<file path="config.mk">
export PLATFORM = asap7
export DESIGN_NAME = conv_window_gen
export DESIGN_NICKNAME = d
export VERILOG_FILES = /design/src/rtl/conv_pkg.sv /design/src/rtl/conv_line_buffer.sv /design/src/rtl/conv_window_gen.sv
export SDC_FILE = /design/constraint.sdc
export NUM_CORES = 1
export LEC_CHECK = 0
export BUFFER_PORTS_ARGS = -buffer_cell BUFx2_ASAP7_75t_R
export CAP_MARGIN = 20
export CORE_MARGIN = 1
export CORE_UTILIZATION = 45
export CORNER = BC
export CTS_CLUSTER_DIAMETER = 50
export DETAILED_ROUTE_END_ITERATION = 7
export GPL_TIMING_DRIVEN = 0
export HOLD_SLACK_MARGIN = 12.0
export MAX_ROUTING_LAYER = M5
export PLACE_DENSITY_LB_ADDON = 0.15
export SYNTH_ARGS = -nofsm -noshare
export SYNTH_HDL_FRONTEND = slang
export SYNTH_SLANG_ARGS = --single-unit
export TNS_END_PERCENT = 100
</file>
<file path="constraint.sdc">
# times in ps, capacitances in fF
create_clock -name clk -period 420 [get_ports clk]
set_clock_uncertainty 20 [all_clocks]
set_input_delay 21 -clock clk [delete_from_list [all_inputs] [get_ports clk]]
set_output_delay 21 -clock clk [all_outputs]
set_load 5 [all_outputs]
</file>
<file path="src/rtl/conv_pkg.sv">
// Shared constants, FSM state type and helpers for the 3x3 convolution window generator.
package conv_pkg;

  localparam int K         = 3;
  localparam int DEF_PIX_W = 8;
  localparam int DEF_IMG_W = 28;
  localparam int DEF_IMG_H = 28;

  typedef enum logic [1:0] {
    IDLE = 2'd0,
    FILL = 2'd1,
    EMIT = 2'd2
  } conv_state_e;

  // Flat position of window element (row i, column j); row 0 is the oldest image row.
  function automatic int win_idx(input int i, input int j);
    return i * K + j;
  endfunction

  function automatic logic [2:0] fix_stride(input logic [2:0] s);
    return (s == 3'd0) ? 3'd1 : s;
  endfunction

endpackage

</file>
<file path="src/rtl/conv_line_buffer.sv">
// One image row of pixel storage: combinational read of the old value, write on the clock edge.
module conv_line_buffer #(
  parameter  int DEPTH = 28,
  parameter  int PIX_W = 8,
  localparam int AW    = $clog2(DEPTH)
) (
  input  logic             clk,
  input  logic             wr_en,
  input  logic [AW-1:0]    addr,
  input  logic [PIX_W-1:0] wr_data,
  output logic [PIX_W-1:0] rd_data
);

  logic [PIX_W-1:0] mem_q [DEPTH];

  // Contents are never reset; the frame's first two rows overwrite them before any window uses them.
  assign rd_data = mem_q[addr];

  always_ff @(posedge clk) begin
    if (wr_en) begin
      mem_q[addr] <= wr_data;
    end
  end

endmodule

</file>
<file path="src/rtl/conv_window_gen.sv">
// Turns a row-major pixel stream into strided 3x3 windows for the conv2d stage (valid-only, no padding).
module conv_window_gen
  import conv_pkg::*;
#(
  parameter  int IMG_W = DEF_IMG_W,
  parameter  int IMG_H = DEF_IMG_H,
  parameter  int PIX_W = DEF_PIX_W,
  localparam int CW    = $clog2(IMG_W),
  localparam int RW    = $clog2(IMG_H)
) (
  input  logic                   clk,
  input  logic                   rst,
  input  logic [2:0]             stride_x,
  input  logic [2:0]             stride_y,
  input  logic                   in_valid,
  output logic                   in_ready,
  input  logic [PIX_W-1:0]       in_pixel,
  output logic                   out_valid,
  input  logic                   out_ready,
  output logic [K*K*PIX_W-1:0]   out_window,
  output logic [RW-1:0]          out_row,
  output logic [CW-1:0]          out_col,
  output logic                   out_last
);

  localparam logic [CW-1:0] LAST_C = CW'(IMG_W - 1);
  localparam logic [RW-1:0] LAST_R = RW'(IMG_H - 1);

  conv_state_e state_q, state_d;
  logic [RW-1:0] r_q, r_d;
  logic [CW-1:0] c_q, c_d;
  logic [2:0]    sx_q, sx_d, sy_q, sy_d;
  logic [2:0]    col_ph_q, col_ph_d, row_ph_q, row_ph_d;
  logic [2:0]    col_ph_cur, row_ph_cur;
  logic [K*K-1:0][PIX_W-1:0] win_q, win_d;
  logic [K*K-1:0][PIX_W-1:0] out_win_q, out_win_d;
  logic          out_valid_q, out_valid_d;
  logic          out_last_q, out_last_d;
  logic [RW-1:0] out_row_q, out_row_d;
  logic [CW-1:0] out_col_q, out_col_d;

  logic             accept;
  logic             emit_hit;
  logic             last_hit;
  logic [PIX_W-1:0] lb0_rd, lb1_rd;

  assign in_ready = !rst && (!out_valid_q || out_ready);
  assign accept   = in_valid && in_ready;

  assign out_valid  = out_valid_q;
  assign out_window = out_win_q;
  assign out_row    = out_row_q;
  assign out_col    = out_col_q;
  assign out_last   = out_last_q;

  // lb0 holds the previous row, lb1 the row before it; lb0's displaced pixel moves into lb1.
  conv_line_buffer #(.DEPTH(IMG_W), .PIX_W(PIX_W)) u_lb0 (
    .clk     (clk),
    .wr_en   (accept),
    .addr    (c_q),
    .wr_data (in_pixel),
    .rd_data (lb0_rd)
  );

  conv_line_buffer #(.DEPTH(IMG_W), .PIX_W(PIX_W)) u_lb1 (
    .clk     (clk),
    .wr_en   (accept),
    .addr    (c_q),
    .wr_data (lb0_rd),
    .rd_data (lb1_rd)
  );

  always_comb begin
    state_d     = state_q;
    r_d         = r_q;
    c_d         = c_q;
    sx_d        = sx_q;
    sy_d        = sy_q;
    col_ph_d    = col_ph_q;
    row_ph_d    = row_ph_q;
    win_d       = win_q;
    out_valid_d = out_valid_q;
    out_last_d  = out_last_q;
    out_win_d   = out_win_q;
    out_row_d   = out_row_q;
    out_col_d   = out_col_q;

    // Phases restart at the first window-capable column/row, so phase 0 means "(pos-2) % stride == 0".
    col_ph_cur = (c_q == CW'(2)) ? 3'd0 : col_ph_q;
    row_ph_cur = (r_q == RW'(2)) ? 3'd0 : row_ph_q;

    emit_hit = (state_q == EMIT) && (r_q >= RW'(2)) && (c_q >= CW'(2)) &&
               (col_ph_cur == 3'd0) && (row_ph_cur == 3'd0);
    last_hit = ((16'(r_q) + 16'(sy_q)) > 16'(IMG_H - 1)) &&
               ((16'(c_q) + 16'(sx_q)) > 16'(IMG_W - 1));

    if (out_valid_q && out_ready) begin
      out_valid_d = 1'b0;
      out_last_d  = 1'b0;
    end

    if (accept) begin
      for (int i = 0; i < K; i++) begin
        for (int j = 0; j < K - 1; j++) begin
          win_d[win_idx(i, j)] = win_q[win_idx(i, j + 1)];
        end
      end
      win_d[win_idx(0, K - 1)] = lb1_rd;
      win_d[win_idx(1, K - 1)] = lb0_rd;
      win_d[win_idx(2, K - 1)] = in_pixel;

      col_ph_d = (col_ph_cur == sx_q - 3'd1) ? 3'd0 : col_ph_cur + 3'd1;

      if (c_q == LAST_C) begin
        c_d      = '0;
        row_ph_d = (row_ph_cur == sy_q - 3'd1) ? 3'd0 : row_ph_cur + 3'd1;
        r_d      = (r_q == LAST_R) ? '0 : r_q + RW'(1);
      end else begin
        c_d = c_q + CW'(1);
      end

      unique case (state_q)
        IDLE: begin
          sx_d    = fix_stride(stride_x);
          sy_d    = fix_stride(stride_y);
          state_d = FILL;
        end
        FILL: begin
          if (c_q == LAST_C && r_q == RW'(1)) state_d = EMIT;
        end
        EMIT: begin
          if (c_q == LAST_C && r_q == LAST_R) state_d = IDLE;
        end
        default: state_d = IDLE;
      endcase

      if (emit_hit) begin
        out_valid_d = 1'b1;
        out_last_d  = last_hit;
        out_win_d   = win_d;
        out_row_d   = r_q - RW'(2);
        out_col_d   = c_q - CW'(2);
      end
    end
  end

  always_ff @(posedge clk) begin
    if (rst) begin
      state_q     <= IDLE;
      r_q         <= '0;
      c_q         <= '0;
      sx_q        <= 3'd1;
      sy_q        <= 3'd1;
      col_ph_q    <= '0;
      row_ph_q    <= '0;
      win_q       <= '0;
      out_valid_q <= 1'b0;
      out_last_q  <= 1'b0;
      out_win_q   <= '0;
      out_row_q   <= '0;
      out_col_q   <= '0;
    end else begin
      state_q     <= state_d;
      r_q         <= r_d;
      c_q         <= c_d;
      sx_q        <= sx_d;
      sy_q        <= sy_d;
      col_ph_q    <= col_ph_d;
      row_ph_q    <= row_ph_d;
      win_q       <= win_d;
      out_valid_q <= out_valid_d;
      out_last_q  <= out_last_d;
      out_win_q   <= out_win_d;
      out_row_q   <= out_row_d;
      out_col_q   <= out_col_d;
    end
  end

endmodule

</file>
==> flow_results.xml <==
<?xml version="1.0" encoding="UTF-8"?>
<metrics>
  <group name="status">
    <metric name="status" unit="">completed</metric>
  </group>
  <group name="global_routing">
    <metric name="grt_first_pass_wirelength" unit="mm">18.14</metric>
    <metric name="grt_remaining_overflow" unit="">0</metric>
    <metric name="grt_use_total" unit="%">18.45</metric>
    <metric name="via_count_of_the_first_global_routing_pass" unit="">27620</metric>
    <metric name="largest_net_degree_at_the_start_of_global_routing" unit="">26</metric>
  </group>
  <group name="hold_path">
    <metric name="hold_path_startpoint" unit="">in_pixel[0]</metric>
    <metric name="worst_min_path_class" unit="">in2reg</metric>
  </group>
  <group name="logic_synthesis">
    <metric name="mappedNetlistArea" unit="µm²">421.6</metric>
    <metric name="postSynth.asyncResetShare" unit="%">0</metric>
    <metric name="synthesis.yosys.warnings" unit="">1</metric>
    <metric name="syn-mean-instance-area" unit="µm²">0.1262</metric>
    <metric name="netlist_instances" unit="">3341</metric>
    <metric name="ys_seq_elements" unit="">609</metric>
    <metric name="seq_area_frac_synth" unit="%">42.12</metric>
    <metric name="synth.distinct_cells" unit="">38</metric>
    <metric name="ys_dominant_reg_cell" unit="">DFFHQNx1_ASAP7_75t_R</metric>
    <metric name="syn-num-nets" unit="">3359</metric>
  </group>
  <group name="cells_and_area">
    <metric name="layout-drive-gt1-share" unit="%">40.85</metric>
    <metric name="design.final.nets" unit="">3604</metric>
    <metric name="area_growth_syn_to_layout" unit="%">9.306</metric>
    <metric name="final_cell_count_no_fill" unit="">3894</metric>
    <metric name="antenna_cells" unit="">0</metric>
    <metric name="stdcell_area" unit="µm²">460.8</metric>
  </group>
  <group name="timing">
    <metric name="fin_hold_ws" unit="ps">20.01</metric>
    <metric name="fin_tns_setup" unit="ps">0</metric>
    <metric name="worstMarginPinSlew" unit="ps">107.2</metric>
    <metric name="maxClockFrequency" unit="GHz">3.173</metric>
    <metric name="grt_setup_unrepaired" unit="">false</metric>
    <metric name="worst_slew_margin_rel" unit="%">66.49</metric>
    <metric name="fin_crit_sh" unit="%">75.04</metric>
    <metric name="number_of_setup_violations_in_the_final_report" unit="">0</metric>
    <metric name="total_count_of_max_transition_violations_in_the_final_report" unit="">0</metric>
    <metric name="final-hold-violation-count" unit="">0</metric>
    <metric name="final.min_clock_period" unit="ps">315.2</metric>
  </group>
  <group name="detailed_routing">
    <metric name="num_vias" unit="">32370</metric>
    <metric name="wirelength" unit="mm">13.05</metric>
    <metric name="drc" unit="">0</metric>
    <metric name="drt.antenna.violating_nets" unit="">0</metric>
    <metric name="drt_first_pass_iters" unit="">5</metric>
    <metric name="vias_per_cell" unit="">8.313</metric>
    <metric name="detail_route.iter0.violations" unit="">747</metric>
    <metric name="detail_route.wl_per_cell" unit="µm">3.351</metric>
  </group>
  <group name="floorplan">
    <metric name="die_h" unit="µm">32.61</metric>
    <metric name="design.portCount" unit="">103</metric>
    <metric name="fp-row-count" unit="">113</metric>
    <metric name="fp.coreArea" unit="µm²">932.5</metric>
    <metric name="dieWidth" unit="µm">32.61</metric>
    <metric name="die_area" unit="mm²">0.001063</metric>
    <metric name="initial_utilization" unit="%">45.21</metric>
  </group>
  <group name="setup_path">
    <metric name="setup.worst_path.start_class" unit="">flop</metric>
    <metric name="arrival" unit="ps">365</metric>
    <metric name="worst_setup_path_endpoint" unit="">out_window[17]$_SDFFE_PP0P_</metric>
    <metric name="critPathSlowestCell" unit="">DFFHQNx1_ASAP7_75t_R</metric>
    <metric name="critical_path.reg2reg.endpoint" unit="">out_window[17]$_SDFFE_PP0P_</metric>
    <metric name="rrSetupSlack" unit="ps">105</metric>
    <metric name="worstPathMaxFanout" unit="">10</metric>
    <metric name="critical_path_class" unit="">reg2reg</metric>
    <metric name="required" unit="ps">470</metric>
    <metric name="worst_r2r_path_depth" unit="">9</metric>
    <metric name="timing.critical_path.slowest_cell_delay" unit="ps">48</metric>
    <metric name="crit_path_cell_trace" unit="">BUFx6f, INVx2, BUFx2, BUFx2, OA211x2, OA21x2, AO31x2, AO221x1, OA211x2</metric>
    <metric name="crit_path_end_kind" unit="">flop</metric>
  </group>
  <group name="pwr">
    <metric name="swShare" unit="%">26.29</metric>
    <metric name="internal_power" unit="µW">3728</metric>
    <metric name="power_leakage" unit="µW">0.3274</metric>
    <metric name="p_switching" unit="µW">1330</metric>
    <metric name="power_density" unit="mW/mm²">10980</metric>
    <metric name="seqPwrFrac" unit="%">48.0</metric>
    <metric name="clock_power_share" unit="%">36.0</metric>
    <metric name="share_comb_of_total_power" unit="%">16.0</metric>
    <metric name="vdd_ir_drop_max" unit="mV">4.374</metric>
  </group>
  <group name="clock_network">
    <metric name="clk-insertion-delay-late" unit="ps">77</metric>
    <metric name="cts_max_level" unit="">2</metric>
    <metric name="cts_buffers" unit="">34</metric>
    <metric name="path_clk_slew" unit="ps">15</metric>
    <metric name="maximum_buffer_depth_of_the_clock_tree" unit="">3</metric>
    <metric name="cts_hold_buf" unit="">108</metric>
    <metric name="cts_tree" unit="">done</metric>
    <metric name="tritoncts_num_sinks" unit="">609</metric>
    <metric name="clockRootBuffer" unit="">BUFx8_ASAP7_75t_R</metric>
    <metric name="postCtsSetupRepairBufs" unit="">0</metric>
    <metric name="post_cts_resize_count" unit="">0</metric>
  </group>
  <group name="place">
    <metric name="io_buffers" unit="">101</metric>
    <metric name="globalplace.congestion" unit="">0.7246</metric>
    <metric name="placed_cells" unit="">3725</metric>
    <metric name="hpwl" unit="mm">9.678</metric>
    <metric name="postPlaceCellArea" unit="µm²">437.2</metric>
  </group>
  <group name="job">
    <metric name="max-cap-violations" unit="">0</metric>
  </group>
</metrics>
[sequential cells by signal, summed over array words and instances (netlist names), 2 cells and up, named ones only]
register and flops:
c_q 5, col_ph_q 3, out_col 5, out_row 5, out_window 72, r_q 5, row_ph_q 3, state_q 2
sx_q 3, sy_q 3, u_lb0.mem_q 224, u_lb1.mem_q 224, win_q 48
[stage by stage]
stage | power (µW) | setup WS (ps) | utilization (%)
3_5_place_dp | 3278 | 100.7 | 46.88
4_1_cts | 5043 | 104.4 | 49.42
6_report | 5058 | 104.8 | 49.42
3_3_place_gp | 3272 | 99.95 | 46.88
2_1_floorplan | 3124 | 170.1 | -
5_1_grt | 5135 | 94.32 | 49.42
[cells in the final DEF, fill, tap and decap left out, types with 2 or more instances in the layout]
cell type | netlist | layout
DFFHQNx1_ASAP7_75t_R | 609 | 609
OR4x1_ASAP7_75t_R | 4 | 4
AND5x1_ASAP7_75t_R | 3 | 3
AND2x2_ASAP7_75t_R | 45 | 45
NAND2x1_ASAP7_75t_R | 509 | 509
BUFx3_ASAP7_75t_R | 51 | 51
INVx3_ASAP7_75t_R | 1 | 4
OA31x2_ASAP7_75t_R | 3 | 3
OA21x2_ASAP7_75t_R | 445 | 445
OA211x2_ASAP7_75t_R | 323 | 323
AOI21x1_ASAP7_75t_R | 8 | 8
XOR2x2_ASAP7_75t_R | 3 | 3
NAND2x2_ASAP7_75t_R | 2 | 2
AO221x1_ASAP7_75t_R | 6 | 6
NAND3x1_ASAP7_75t_R | 3 | 3
NOR3x1_ASAP7_75t_R | 4 | 4
BUFx2_ASAP7_75t_R | 248 | 459
OR2x2_ASAP7_75t_R | 45 | 45
INVx1_ASAP7_75t_R | 383 | 383
AO21x1_ASAP7_75t_R | 219 | 219
AND4x1_ASAP7_75t_R | 5 | 5
BUFx4f_ASAP7_75t_R | 5 | 9
XNOR2x2_ASAP7_75t_R | 7 | 7
OA33x2_ASAP7_75t_R | 7 | 7
BUFx8_ASAP7_75t_R | 0 | 5
OAI21x1_ASAP7_75t_R | 42 | 42
OR5x1_ASAP7_75t_R | 3 | 3
AO22x1_ASAP7_75t_R | 81 | 81
INVx2_ASAP7_75t_R | 2 | 2
BUFx16f_ASAP7_75t_R | 0 | 32
NOR2x1_ASAP7_75t_R | 65 | 65
AO32x1_ASAP7_75t_R | 4 | 4
BUFx12_ASAP7_75t_R | 0 | 11
MAJx2_ASAP7_75t_R | 2 | 2
OR3x1_ASAP7_75t_R | 109 | 109
AND3x1_ASAP7_75t_R | 78 | 78
BUFx6f_ASAP7_75t_R | 10 | 10
AO31x2_ASAP7_75t_R | 4 | 4
[layer usage]
layer | track usage [%] | up-vias | share of wire (%) | wire [µm]
M6 | - | 0 | 0 | 0
M4 | 3.986 | 224 | 11 | 1465
M3 | 29.85 | 2324 | 49 | 6435
M2 | 32.35 | 18150 | 37 | 4814
M5 | 2.576 | 0 | 2.6 | 335
M7 | - | - | 0 | 0
M1 | - | 11670 | - | -
[cells in the mapped netlist (2+ instances only)]
| master | count | share of area [%] |
|---|---|---|
| AO221x1_ASAP7_75t_R | 6 | 0.21 |
| NOR3x1_ASAP7_75t_R | 4 | 0.15 |
| NAND3x1_ASAP7_75t_R | 3 | 0.11 |
| NAND2x2_ASAP7_75t_R | 2 | 0.069 |
| OR2x2_ASAP7_75t_R | 45 | 0.93 |
| NAND2x1_ASAP7_75t_R | 509 | 11 |
| AND2x2_ASAP7_75t_R | 45 | 0.93 |
| DFFHQNx1_ASAP7_75t_R | 609 | 42 |
| AND3x1_ASAP7_75t_R | 78 | 1.6 |
| AND4x1_ASAP7_75t_R | 5 | 0.12 |
| BUFx6f_ASAP7_75t_R | 10 | 0.35 |
| OR5x1_ASAP7_75t_R | 3 | 0.083 |
| OA31x2_ASAP7_75t_R | 3 | 0.16 |
| AO31x2_ASAP7_75t_R | 4 | 0.22 |
| BUFx4f_ASAP7_75t_R | 5 | 0.14 |
| AO21x1_ASAP7_75t_R | 219 | 4.5 |
| OA33x2_ASAP7_75t_R | 7 | 0.24 |
| BUFx3_ASAP7_75t_R | 51 | 1.1 |
| AO32x1_ASAP7_75t_R | 4 | 0.11 |
| BUFx2_ASAP7_75t_R | 248 | 4.3 |
| AND5x1_ASAP7_75t_R | 3 | 0.083 |
| OR3x1_ASAP7_75t_R | 109 | 2.3 |
| OAI21x1_ASAP7_75t_R | 42 | 1.2 |
| XOR2x2_ASAP7_75t_R | 3 | 0.11 |
| XNOR2x2_ASAP7_75t_R | 7 | 0.27 |
| AO22x1_ASAP7_75t_R | 81 | 2.5 |
| INVx1_ASAP7_75t_R | 383 | 4.0 |
| MAJx2_ASAP7_75t_R | 2 | 0.062 |
| AOI21x1_ASAP7_75t_R | 8 | 0.22 |
| OA211x2_ASAP7_75t_R | 323 | 8.9 |
| OR4x1_ASAP7_75t_R | 4 | 0.097 |
| OA21x2_ASAP7_75t_R | 445 | 11 |
| NOR2x1_ASAP7_75t_R | 65 | 1.3 |
| INVx2_ASAP7_75t_R | 2 | 0.028 |
[final cells by class]
cell class | count | area [µm²]
clock inverters | 6 | 0.9914
clock buffers | 55 | 14.76
repair buffers | 209 | 15.24
flip-flops and latches | 609 | 177.6
inverters | 386 | 16.94
plain buffers | 314 | 24.58
multi-input cells | 2032 | 202.5
well taps | 283 | 8.252
fillers | 4741 | 471.7
[power groups by stage]
stage | combinational (µW) | sequential, µW | clock (µW)
final | 808 | 2430 | 1820
after floorplan | 629 | 2490 | 0
after detailed placement | 773 | 2510 | 0
after global routing | 827 | 2430 | 1880
after global placement | 768 | 2500 | 0
after CTS | 794 | 2430 | 1820
[critical path, delay by kind of cell, from the launching register on]
family / cells / cell delay, ps
flops: 1 / 48
compound gates: 5 / 131
buf+inv: 4 / 97
[logic make-up (layout without fill, tap and decap cells)]
family / count (synthesis) / after routing / share of synthesized area, %
AOI/OAI and AO/OA: 1143 / 1143 / 29.14
xor gates and xnor gates: 10 / 10 / 0.3804
adders and majority gates: 2 / 2 / 0.06225
DFF: 609 / 609 / 42.12
buffers and inverters: 700 / 970 / 9.850
and+or+nand+nor: 877 / 877 / 18.44
[how the worst min path moves through the flow]
stage          depth (start not counted)                           end
6_report                               8  u_lb0.mem_q[23][0]$_DFFE_PP_
5_1_grt                                8  u_lb0.mem_q[23][0]$_DFFE_PP_
4_1_cts                                9           out_last$_SDFF_PP0_
3_5_place_dp                           2  u_lb1.mem_q[24][5]$_DFFE_PP_
3_3_place_gp                           2  u_lb0.mem_q[24][7]$_DFFE_PP_
2_1_floorplan                          1          sx_q[1]$_SDFFE_PP0P_
(Power assumes the default switching activity.)
